### src/rtl/nfc_ecc_fix_ctrl_pkg.sv
// Shared types and default sizing for the ECC fix sequencer.
// The states cover the encode drain, the decode read-modify-write loop and the done handshake.
package nfc_ecc_fix_ctrl_pkg;

    localparam int NFC_DAT_WID    = 16;
    localparam int NFC_ECC_AWID   = 12;
    localparam int NFC_PAR_BYTES  = 14;
    localparam int NFC_ERR_MAX    = 8;
    localparam int NFC_PAGE_BYTES = 512;

    localparam logic [1:0] MODE_X16 = 2'b01;

    typedef enum logic [2:0] {
        ST_IDLE,
        ST_ENC_POP,
        ST_ENC_WR,
        ST_DEC_POP,
        ST_DEC_RREQ,
        ST_DEC_RWAIT,
        ST_DEC_WREQ,
        ST_DONE
    } fix_st_t;

endpackage

### src/rtl/nfc_ecc_loc_map.sv
// Maps an ECC error location to a page-buffer address, a bit index within the bus word and an in-page flag.
// Purely combinational, so it adds no latency and has no flow control of its own.
module nfc_ecc_loc_map
    import nfc_ecc_fix_ctrl_pkg::*;
#(
    parameter int ECC_AWID   = NFC_ECC_AWID,
    parameter int PAGE_BYTES = NFC_PAGE_BYTES
) (
    input  logic [ECC_AWID-1:0] loc,
    input  logic                wide,
    output logic [ECC_AWID-4:0] waddr,
    output logic [3:0]          bit_idx,
    output logic                in_rng
);

    logic [ECC_AWID-4:0] baddr;

    assign baddr   = loc[ECC_AWID-1:3];
    assign waddr   = wide ? (baddr >> 1) : baddr;
    // On a 16-bit bus an odd byte address lands in the upper half of the word.
    assign bit_idx = wide ? {baddr[0], loc[2:0]} : {1'b0, loc[2:0]};
    assign in_rng  = (32'(baddr) < 32'(PAGE_BYTES));

endmodule

### src/rtl/nfc_ecc_fix_ctrl.sv
// Drains ECC parity into the spare area on encode, or flips reported error bits by read-modify-write on decode.
// Encode: 2 cycles per item; decode: 4 per in-page error, 1 per skip; buf_* held stable until buf_gnt.
module nfc_ecc_fix_ctrl
    import nfc_ecc_fix_ctrl_pkg::*;
#(
    parameter int DAT_WID    = NFC_DAT_WID,
    parameter int ECC_AWID   = NFC_ECC_AWID,
    parameter int PAR_BYTES  = NFC_PAR_BYTES,
    parameter int ERR_MAX    = NFC_ERR_MAX,
    parameter int PAGE_BYTES = NFC_PAGE_BYTES
) (
    input  logic                clk,
    input  logic                rst_n,
    input  logic                nfc_dat_dir,
    input  logic [1:0]          nfc_mode,
    input  logic [ECC_AWID-4:0] spare_base,
    input  logic                ecc_enc_rdy,
    input  logic                ecc_dec_rdy,
    input  logic [3:0]          ecc_err_cnt,
    input  logic                ecc_dec_fail,
    output logic                mem_if_rd,
    input  logic [DAT_WID-1:0]  mem_enc_dat,
    input  logic [ECC_AWID-1:0] mem_dec_addr,
    output logic                buf_req,
    output logic                buf_we,
    output logic [ECC_AWID-4:0] buf_addr,
    output logic [DAT_WID-1:0]  buf_wdat,
    input  logic                buf_gnt,
    input  logic [DAT_WID-1:0]  buf_rdat,
    output logic                cor_busy,
    output logic                cor_done,
    output logic                cor_fail,
    output logic                cor_ovr,
    output logic [3:0]          cor_fix_cnt
);

    localparam int BA_W = ECC_AWID - 3;

    fix_st_t            state;
    logic               wide_q;
    logic [7:0]         remain;
    logic [BA_W-1:0]    idx;
    logic [DAT_WID-1:0] wdat_q;
    logic [DAT_WID-1:0] rdat_q;
    logic [BA_W-1:0]    waddr_q;
    logic [3:0]         bit_q;

    logic               wide_in;
    logic               cnt_over;
    logic [BA_W-1:0]    enc_addr;
    logic [DAT_WID-1:0] flip_mask;
    logic [BA_W-1:0]    map_waddr;
    logic [3:0]         map_bit;
    logic               map_in_rng;

    assign wide_in   = (nfc_mode == MODE_X16);
    assign cnt_over  = (32'(ecc_err_cnt) > 32'(ERR_MAX));
    assign enc_addr  = wide_q ? ((spare_base >> 1) + idx) : (spare_base + idx);
    assign flip_mask = {{(DAT_WID-1){1'b0}}, 1'b1} << bit_q;

    nfc_ecc_loc_map #(
        .ECC_AWID   (ECC_AWID),
        .PAGE_BYTES (PAGE_BYTES)
    ) u_loc_map (
        .loc     (mem_dec_addr),
        .wide    (wide_q),
        .waddr   (map_waddr),
        .bit_idx (map_bit),
        .in_rng  (map_in_rng)
    );

    always_comb begin
        mem_if_rd = 1'b0;
        buf_req   = 1'b0;
        buf_we    = 1'b0;
        buf_addr  = '0;
        buf_wdat  = '0;
        case (state)
            ST_ENC_POP, ST_DEC_POP: mem_if_rd = 1'b1;
            ST_ENC_WR: begin
                buf_req  = 1'b1;
                buf_we   = 1'b1;
                buf_addr = enc_addr;
                buf_wdat = wdat_q;
            end
            ST_DEC_RREQ: begin
                buf_req  = 1'b1;
                buf_addr = waddr_q;
            end
            ST_DEC_WREQ: begin
                buf_req  = 1'b1;
                buf_we   = 1'b1;
                buf_addr = waddr_q;
                buf_wdat = rdat_q ^ flip_mask;
            end
            default: ;
        endcase
    end

    always_ff @(posedge clk) begin
        if (!rst_n) begin
            state       <= ST_IDLE;
            wide_q      <= 1'b0;
            remain      <= '0;
            idx         <= '0;
            wdat_q      <= '0;
            rdat_q      <= '0;
            waddr_q     <= '0;
            bit_q       <= '0;
            cor_busy    <= 1'b0;
            cor_done    <= 1'b0;
            cor_fail    <= 1'b0;
            cor_ovr     <= 1'b0;
            cor_fix_cnt <= '0;
        end else begin
            cor_done <= 1'b0;
            cor_fail <= 1'b0;
            cor_ovr  <= (state != ST_IDLE) && (ecc_enc_rdy || ecc_dec_rdy);
            case (state)
                ST_IDLE: begin
                    if (ecc_enc_rdy && nfc_dat_dir) begin
                        wide_q   <= wide_in;
                        remain   <= wide_in ? 8'(PAR_BYTES / 2) : 8'(PAR_BYTES);
                        idx      <= '0;
                        cor_busy <= 1'b1;
                        state    <= ST_ENC_POP;
                    end else if (ecc_dec_rdy && !nfc_dat_dir) begin
                        wide_q      <= wide_in;
                        remain      <= {4'b0, ecc_err_cnt};
                        cor_fix_cnt <= '0;
                        if (ecc_dec_fail || (ecc_err_cnt == 4'd0) || cnt_over) begin
                            cor_done <= 1'b1;
                            cor_fail <= ecc_dec_fail || cnt_over;
                            state    <= ST_DONE;
                        end else begin
                            cor_busy <= 1'b1;
                            state    <= ST_DEC_POP;
                        end
                    end
                end
                ST_ENC_POP: begin
                    wdat_q <= wide_q ? mem_enc_dat : {{(DAT_WID-8){1'b0}}, mem_enc_dat[7:0]};
                    state  <= ST_ENC_WR;
                end
                ST_ENC_WR: begin
                    if (buf_gnt) begin
                        remain <= remain - 8'd1;
                        idx    <= idx + 1'b1;
                        if (remain == 8'd1) begin
                            cor_busy <= 1'b0;
                            cor_done <= 1'b1;
                            state    <= ST_DONE;
                        end else begin
                            state <= ST_ENC_POP;
                        end
                    end
                end
                ST_DEC_POP: begin
                    if (map_in_rng) begin
                        waddr_q <= map_waddr;
                        bit_q   <= map_bit;
                        state   <= ST_DEC_RREQ;
                    end else begin
                        // Parity-region error: drop it and pop the next one (stay in POP).
                        remain <= remain - 8'd1;
                        if (remain == 8'd1) begin
                            cor_busy <= 1'b0;
                            cor_done <= 1'b1;
                            state    <= ST_DONE;
                        end
                    end
                end
                ST_DEC_RREQ: begin
                    if (buf_gnt) state <= ST_DEC_RWAIT;
                end
                ST_DEC_RWAIT: begin
                    rdat_q <= buf_rdat;
                    state  <= ST_DEC_WREQ;
                end
                ST_DEC_WREQ: begin
                    if (buf_gnt) begin
                        cor_fix_cnt <= cor_fix_cnt + 4'd1;
                        remain      <= remain - 8'd1;
                        if (remain == 8'd1) begin
                            cor_busy <= 1'b0;
                            cor_done <= 1'b1;
                            state    <= ST_DONE;
                        end else begin
                            state <= ST_DEC_POP;
                        end
                    end
                end
                ST_DONE: state <= ST_IDLE;
            endcase
        end
    end

endmodule
### config.mk
export PLATFORM = asap7
export DESIGN_NAME = nfc_ecc_fix_ctrl
export DESIGN_NICKNAME = d
export VERILOG_FILES = /design/src/rtl/nfc_ecc_fix_ctrl_pkg.sv /design/src/rtl/nfc_ecc_loc_map.sv /design/src/rtl/nfc_ecc_fix_ctrl.sv
export SDC_FILE = /design/constraint.sdc
export NUM_CORES = 1
export LEC_CHECK = 0
export ABC_CLOCK_PERIOD_IN_PS = 1130
export BUFFER_PORTS_ARGS = -buffer_cell BUFx2_ASAP7_75t_R
export CAP_MARGIN = 20
export CORE_UTILIZATION = 61
export CORNER = TC
export CTS_CLUSTER_DIAMETER = 25
export DETAILED_ROUTE_END_ITERATION = 7
export HOLD_SLACK_MARGIN = 10.0
export PLACE_DENSITY = 0.89
export SETUP_SLACK_MARGIN = 40.0
export SYNTH_ARGS = -nofsm -noshare
export SYNTH_HDL_FRONTEND = slang
export SYNTH_SLANG_ARGS = --single-unit
### constraint.sdc
# times in ps, capacitances in fF
create_clock -name clk -period 1130 [get_ports clk]
set_clock_uncertainty 5 [all_clocks]
set_input_delay 226 -clock clk [delete_from_list [all_inputs] [get_ports clk]]
set_output_delay 226 -clock clk [all_outputs]
set_load 2 [all_outputs]
* After elaboration in Yosys (flattened, before gate mapping) *
Index checks and enable logic that the tools add are counted.

word-level totals
  output and inout port bits = 36
  latch bits = 0
  RAM bits = 0
  memories = 0
  bits of input ports = 66
  register bits = 74
  bits in read-only memories = 0
  logic and storage cells = 114

operators by class
  reductions and logical operators = 26
  equality and inequality tests = 19
  $mul = 0
  magnitude comparators = 1
  shift operators = 1
  multiplexer cells = 44
  bitwise gates (word level) = 5
  $add $sub $neg = 5
  divide/modulo/power cells = 0

operators by type and width
  kind                    number
  $mux W9                 4
  $pmux W9 S2             2
  $pmux W16 S2            1
  $mux W3                 8
  $mux W8                 3
  $pmux W3 S8             1
  $mux W4                 5
  $mux W16                1
  $pmux W8 S2             1
  $shl A1 B4 Y16 const A  1
  $xor A16 B16 Y16        1
  $mux W1                 15
  $eq A3 B3 Y1 const B    4
  $ne A2 B2 Y1 const B    6
  $add A8 B9 Y9           1
  $add A9 B1 Y9 const B   1
  $add A9 B9 Y9           1
  $eq A8 B1 Y1 const B    1
  $pmux W4 S2             1
  $reduce_and A4 Y1       2
  $reduce_bool A2 Y1      4
  $sub A8 B1 Y8 const B   1
  $eq A3 B2 Y1 const B    2
  $ne A3 B3 Y1 const B    2
  other kinds (19)        32

* Depth between registers and ports, before layout *
  word-level depth = 7
  gate-level depth with buffers = 12
  depth with buffers taken out = 12

* By module *
A second synthesis with hierarchy kept.

second synthesis, totals
  cell total of the unflattened synthesis = 572
  area, all modules = 70.567 um2

by module, submodules not included
  module            area an instance (um2)  cells each  seq. area each (um2)  instances
  nfc_ecc_fix_ctrl  68.336                  547         21.578                1
  nfc_ecc_loc_map   2.231                   25          0.000                 1

* Worst setup path before layout *
Ideal clock, no wire load.

  path kind = input to output
  start = input port spare_base[0]
  end = output port buf_addr[7]
  arrival time = 506.0 ps
  slack = 393.0 ps
  cell stages on the path = 11
  required time = 899.0 ps
  buffers on the path = 0
  cells stage by stage = OA211x2 -> OA21x2 -> AOI221x1 -> FAx1 -> INVx1 -> MAJx2 -> MAJx2 -> MAJx2 -> MAJx2 -> XNOR2x2 -> OAI22x1

between the ends
  word-level cells in the longest chain between the ends = 3

RTL lines
  what             line                    RTL
  start, declared  nfc_ecc_fix_ctrl.sv:16  input logic [ECC_AWID-4:0] spare_base,
  $add A9 B9 Y9    nfc_ecc_fix_ctrl.sv:58  assign enc_addr = wide_q ? ((spare_base >> 1) + idx) : (spare_base + idx);
  $mux W9          nfc_ecc_fix_ctrl.sv:58
  $pmux W9 S2      nfc_ecc_fix_ctrl.sv:78  case (state)
  end, declared    nfc_ecc_fix_ctrl.sv:26  output logic [ECC_AWID-4:0] buf_addr,

No other way between the ends.

* Worst setup path in the final report *
  start = register wide_q
  end = output port buf_addr[7]

between the ends
  word-level cells in the longest chain between the ends = 2

RTL lines
  what                    line                     RTL
  start, declared         nfc_ecc_fix_ctrl.sv:40   logic wide_q;
  start signal, assigned  nfc_ecc_fix_ctrl.sv:122  wide_q <= wide_in;
  start signal, assigned  nfc_ecc_fix_ctrl.sv:128  wide_q <= wide_in;
  $mux W9                 nfc_ecc_fix_ctrl.sv:58
  $pmux W9 S2             nfc_ecc_fix_ctrl.sv:78

No other way between the ends.

==> results.md <==
Logic synthesis:
- The synthesized design contains 74 register bits.
- In this run the cell area of the synthesized design comes to roughly 67 um2.
- The post-synthesis average cell area is 0.128 um2.
- After synthesis, the netlist uses 35 different library cells.
- The net count after synthesis is 591.
- Synthesis handed over a netlist of 524 instances.
- The parity-gate share of the synthesized area counting xor and xnor cells is under 10%.
- The synthesized netlist devotes roughly a quarter of its cell area to simple gates.
- The dominant combinational cell family by area after synthesis is simple AND/OR/NAND/NOR gates.
- The sequential cell area fraction in the yosys report is 32.2%.
- The synthesized netlist devotes 1.09% of its cell area to adder and majority cells.
- The share of the synthesized area in compound gates (AO/OA/AOI/OAI) is 26.0%.
- The Yosys warning count is 1.

Critical path:
- The signal on the critical path passes through INVx1 -> AOI21x1 -> FAx1 -> INVx1 -> MAJx2 -> MAJx2 -> MAJx2 -> MAJx2 -> XNOR2x2 -> OAI22x1 -> BUFx2.
- The worst setup path is launched from a flip-flop.
- The endpoint type of the worst setup path is an output pin.
- Data arrives at the worst endpoint at 627 ps.
- Tracing the worst setup path back leads to its startpoint at wide_q.
- The library cell appearing most often on the critical path is MAJx2_ASAP7_75t_R.
- Along the worst path, the maximum fanout reaches 25.
- The largest individual stage delay along the critical path comes from the cell INVx1_ASAP7_75t_R.
- STA puts the critical path data required time at 899 ps.
- The largest single stage delay on the critical path is 125 ps.
- The startpoint identified for the worst register-to-register timing path is state[1].
- The class of the most critical setup path is reg -> out.

Min path:
- The tightest min-delay check is of the reg -> reg type.
- The hold path startpoint is cor_busy.

Clocking:
- The H-tree level count is 3.
- The count of buffers added by post-CTS timing repair for setup is 0.
- CTS saw 74 sinks.
- The post-CTS clock slew at the launch and capture registers of the worst setup and hold paths is 35 ps.
- Buffers inserted to repair hold after CTS numbered 0.
- The number of buffers on the longest clock path is 2.
- The number of gates given a new drive strength after cts is 0.
- The master cell of the clock root buffer is BUFx2_ASAP7_75t_R.
- The TritonCTS buffer count is 9.
- The worst-skew pair later-pin latency is roughly 65 ps.
- TritonCTS built the clock tree.

Finish:
- The area growth from synthesis to final layout is 13.0%.
- The filler cell count is 566.
- 0 antenna diodes ended up in the layout.
- The fraction of layout cells with a size suffix above 1 is 44.8%.
- The post-layout net count is 672.

Placed design:
- The placed wire-length estimate is 1040 um.
- The count of port buffers added during placement is 101.
- The congestion estimate from routability-driven global placement came to around 0.59.
- Prior to clock tree synthesis, the placed netlist has a worst setup slack of 331 ps.

Routing:
- The first TritonRoute pass finished after 4 iterations.
- The starting DRC count in detailed routing is 121.
- The vias per cell is 7.42.
- The routed layout has roughly 5100 vias.
- The final wirelength is about 1300 um.
- The wire length per cell is 1.95 um.
- The count of nets left with antenna violations once routing finished came out at 0.
- For this run, design rule violations remaining after detail routing come to 0.

Power and ir drop:
- The portion of total power attributed to the clock network is 14.7%.
- The analysis attributes to cell leakage a power of 69.3 nW.
- In this run, flip-flops and latches consume 39.0% of the power.
- The total power density per cell area is about 4300 nW/um2.
- The largest vdd supply drop is 2.07 mV.
- Cell internal power was estimated by the tool at 0.201 mW.
- For this design the total switching power over the nets is 0.125 mW.
- Overall power consumption after layout is estimated at 0.326 mW.
- The share of power burned in combinational logic is 46.3%.
- The switching share of total power is 38.4%.

STA:
- At the pin with the least slew margin, the transition time is ~260 ps.
- Setup repair after global routing left no endpoint under its margin.
- The routed design could run at a clock period as short as 858 ps.
- Final hold analysis gives a worst-case slack of 59.1 ps.
- Headroom to the max-slew limit came out at 18.2%.
- Static timing analysis puts the maximum clock frequency at 1.17 GHz.
- The worst path uses 75.9% of the clock period.
- The final-report max-slew violation count is 0.
- Across all setup checks in the final design, the least slack found is 272 ps.
- The number of hold violations in the final report is 0.
- The setup total negative slack is 0 ps.
- Setup violations remaining at the end of the flow were counted as 0.

GRT:
- The pin count of the biggest net entering global routing is 70.
- The global-route wire length before repair is ~2200 um.
- The total overflow left after global routing is 0.
- In the global route stage, overall resource usage came out at 10.8%.
- The via count of the first global-routing pass was 4793.

Floorplanning:
- The die area is ~160 um2.
- ~100 I/O pins were placed.
- In this run the core area contains 38 standard-cell rows.
- Once the floorplan was initialized, standard cells occupied 62.6% of the core.
- Measured along the y axis, the die boundary spans 12.5 um.
- The core area is 107 um2.
- The die span in x is ~12 um.

Run status:
- The flow ran to the end, and the final reports show no timing, DRC or antenna violations.

Run:
- The total of max-cap violations is 0.
[stage by stage]
step / area (um2) / std cells / util [%]
floorplan: 67.0 / 524 / -
global placement: 74.1 / 670 / 69.3
detailed placement: 74.1 / 670 / 69.3
CTS: 75.7 / 686 / 70.8
global route: 75.7 / 686 / 70.8
finish: 75.7 / 686 / 70.8
[cell usage after synthesis, drive strengths merged]
| cell | n | area (um2) |
|---|---|---|
| OA211 | 42 | 4.90 |
| AOI21 | 8 | 0.933 |
| OAI22 | 25 | 3.65 |
| AND2 | 35 | 3.06 |
| NAND2 | 51 | 4.46 |
| OA21 | 28 | 2.86 |
| NAND3 | 1 | 0.160 |
| AOI221 | 1 | 0.204 |
| AOI211 | 2 | 0.350 |
| AND4 | 5 | 0.510 |
| NOR2 | 24 | 2.16 |
| OAI21 | 8 | 0.933 |
| XNOR2 | 21 | 3.38 |
| AO221 | 1 | 0.146 |
| AO211 | 1 | 0.233 |
| AO21 | 26 | 2.27 |
| OA22 | 1 | 0.146 |
| DFFHQN | 74 | 21.6 |
| INV | 32 | 1.50 |
| AOI22 | 2 | 0.292 |
| OR4 | 4 | 0.408 |
| AND5 | 1 | 0.117 |
| FA | 1 | 0.204 |
| OR3 | 15 | 1.31 |
| AND3 | 52 | 4.55 |
| MAJ | 4 | 0.525 |
| AO32 | 4 | 0.467 |
| OR2 | 7 | 0.612 |
| BUF | 32 | 2.52 |
| XOR2 | 15 | 2.41 |
| OR5 | 1 | 0.117 |
[cells by family (layout without fill, tap and decap cells)]
| family | count (synthesis) | in the layout |
|---|---|---|
| simple gates | 196 | 196 |
| fa+ha+maj | 5 | 5 |
| flops | 74 | 74 |
| compound gates | 149 | 149 |
| xor+xnor | 36 | 36 |
| buf+inv | 64 | 150 |
[path summary, 6_finish.rpt]
kind	to	slack, ps	depth (start not counted)
setup reg to reg	idx[7]	724	8
setup / recovery	buf_addr[7]	272	11
hold / removal	cor_busy	59	2
hold reg to reg	cor_busy	59	2
[power by group through the flow]
stage	combinational [mW]	clock, mW	sequential, mW
6_report	0.151	0.0479	0.127
4_1_cts	0.151	0.0483	0.127
3_3_place_gp	0.148	0	0.130
3_5_place_dp	0.150	0	0.131
5_1_grt	0.158	0.0506	0.128
2_1_floorplan	0.139	0	0.122
[worst max-delay path, delay by kind of cell (launching register included)]
kind / cells / cell delay, ps
AO/OA/AOI/OAI: 2 / 70
buffers and inverters: 3 / 174
flip-flops: 1 / 112
adder cells (fa/ha/maj): 5 / 173
XOR/XNOR: 1 / 28
[layer usage]
metal  vias to the layer above  global-route usage (%)  wire length [um]
M7                           -                       0                 0
M6                           0                       0                 0
M5                           0                    3.98                62
M4                          74                    2.96               148
M3                         352                    20.5               619
M2                        2663                    25.3               509
M1                        1999                       -                 -
[cell usage in the layout (no fill, tap or decap), types with 8 or more instances in the layout]
cell type             count
AND3x1_ASAP7_75t_R       52
INVx1_ASAP7_75t_R        31
DFFHQNx1_ASAP7_75t_R     74
OR3x1_ASAP7_75t_R        15
XNOR2x2_ASAP7_75t_R      20
OAI21x1_ASAP7_75t_R       8
NOR2x1_ASAP7_75t_R       23
XOR2x2_ASAP7_75t_R       15
AO21x1_ASAP7_75t_R       26
OA211x2_ASAP7_75t_R      42
NAND2x1_ASAP7_75t_R      51
OA21x2_ASAP7_75t_R       28
AND2x2_ASAP7_75t_R       35
OAI22x1_ASAP7_75t_R      25
BUFx2_ASAP7_75t_R       112
AOI21x1_ASAP7_75t_R       8
[sequential cells by signal, indices dropped and copies added (netlist names)]
signal and flops:
bit_q 4, cor_busy 1, cor_done 1, cor_fail 1
cor_fix_cnt 4, cor_ovr 1, idx 9, rdat_q 16
remain 8, state 3, waddr_q 9, wdat_q 16
wide_q 1
[final cells by class]
type                    count  area (um2)  area share (%)
well taps                  76        2.22            2.93
multi-input cells         386        41.4            54.7
flip-flops and latches     74        21.6            28.5
clock buffers              16        1.56            2.06
inverters                  32        1.50            1.98
repair buffers            102        7.45            9.85
Note: power is estimated with default switching activity, not from simulation.
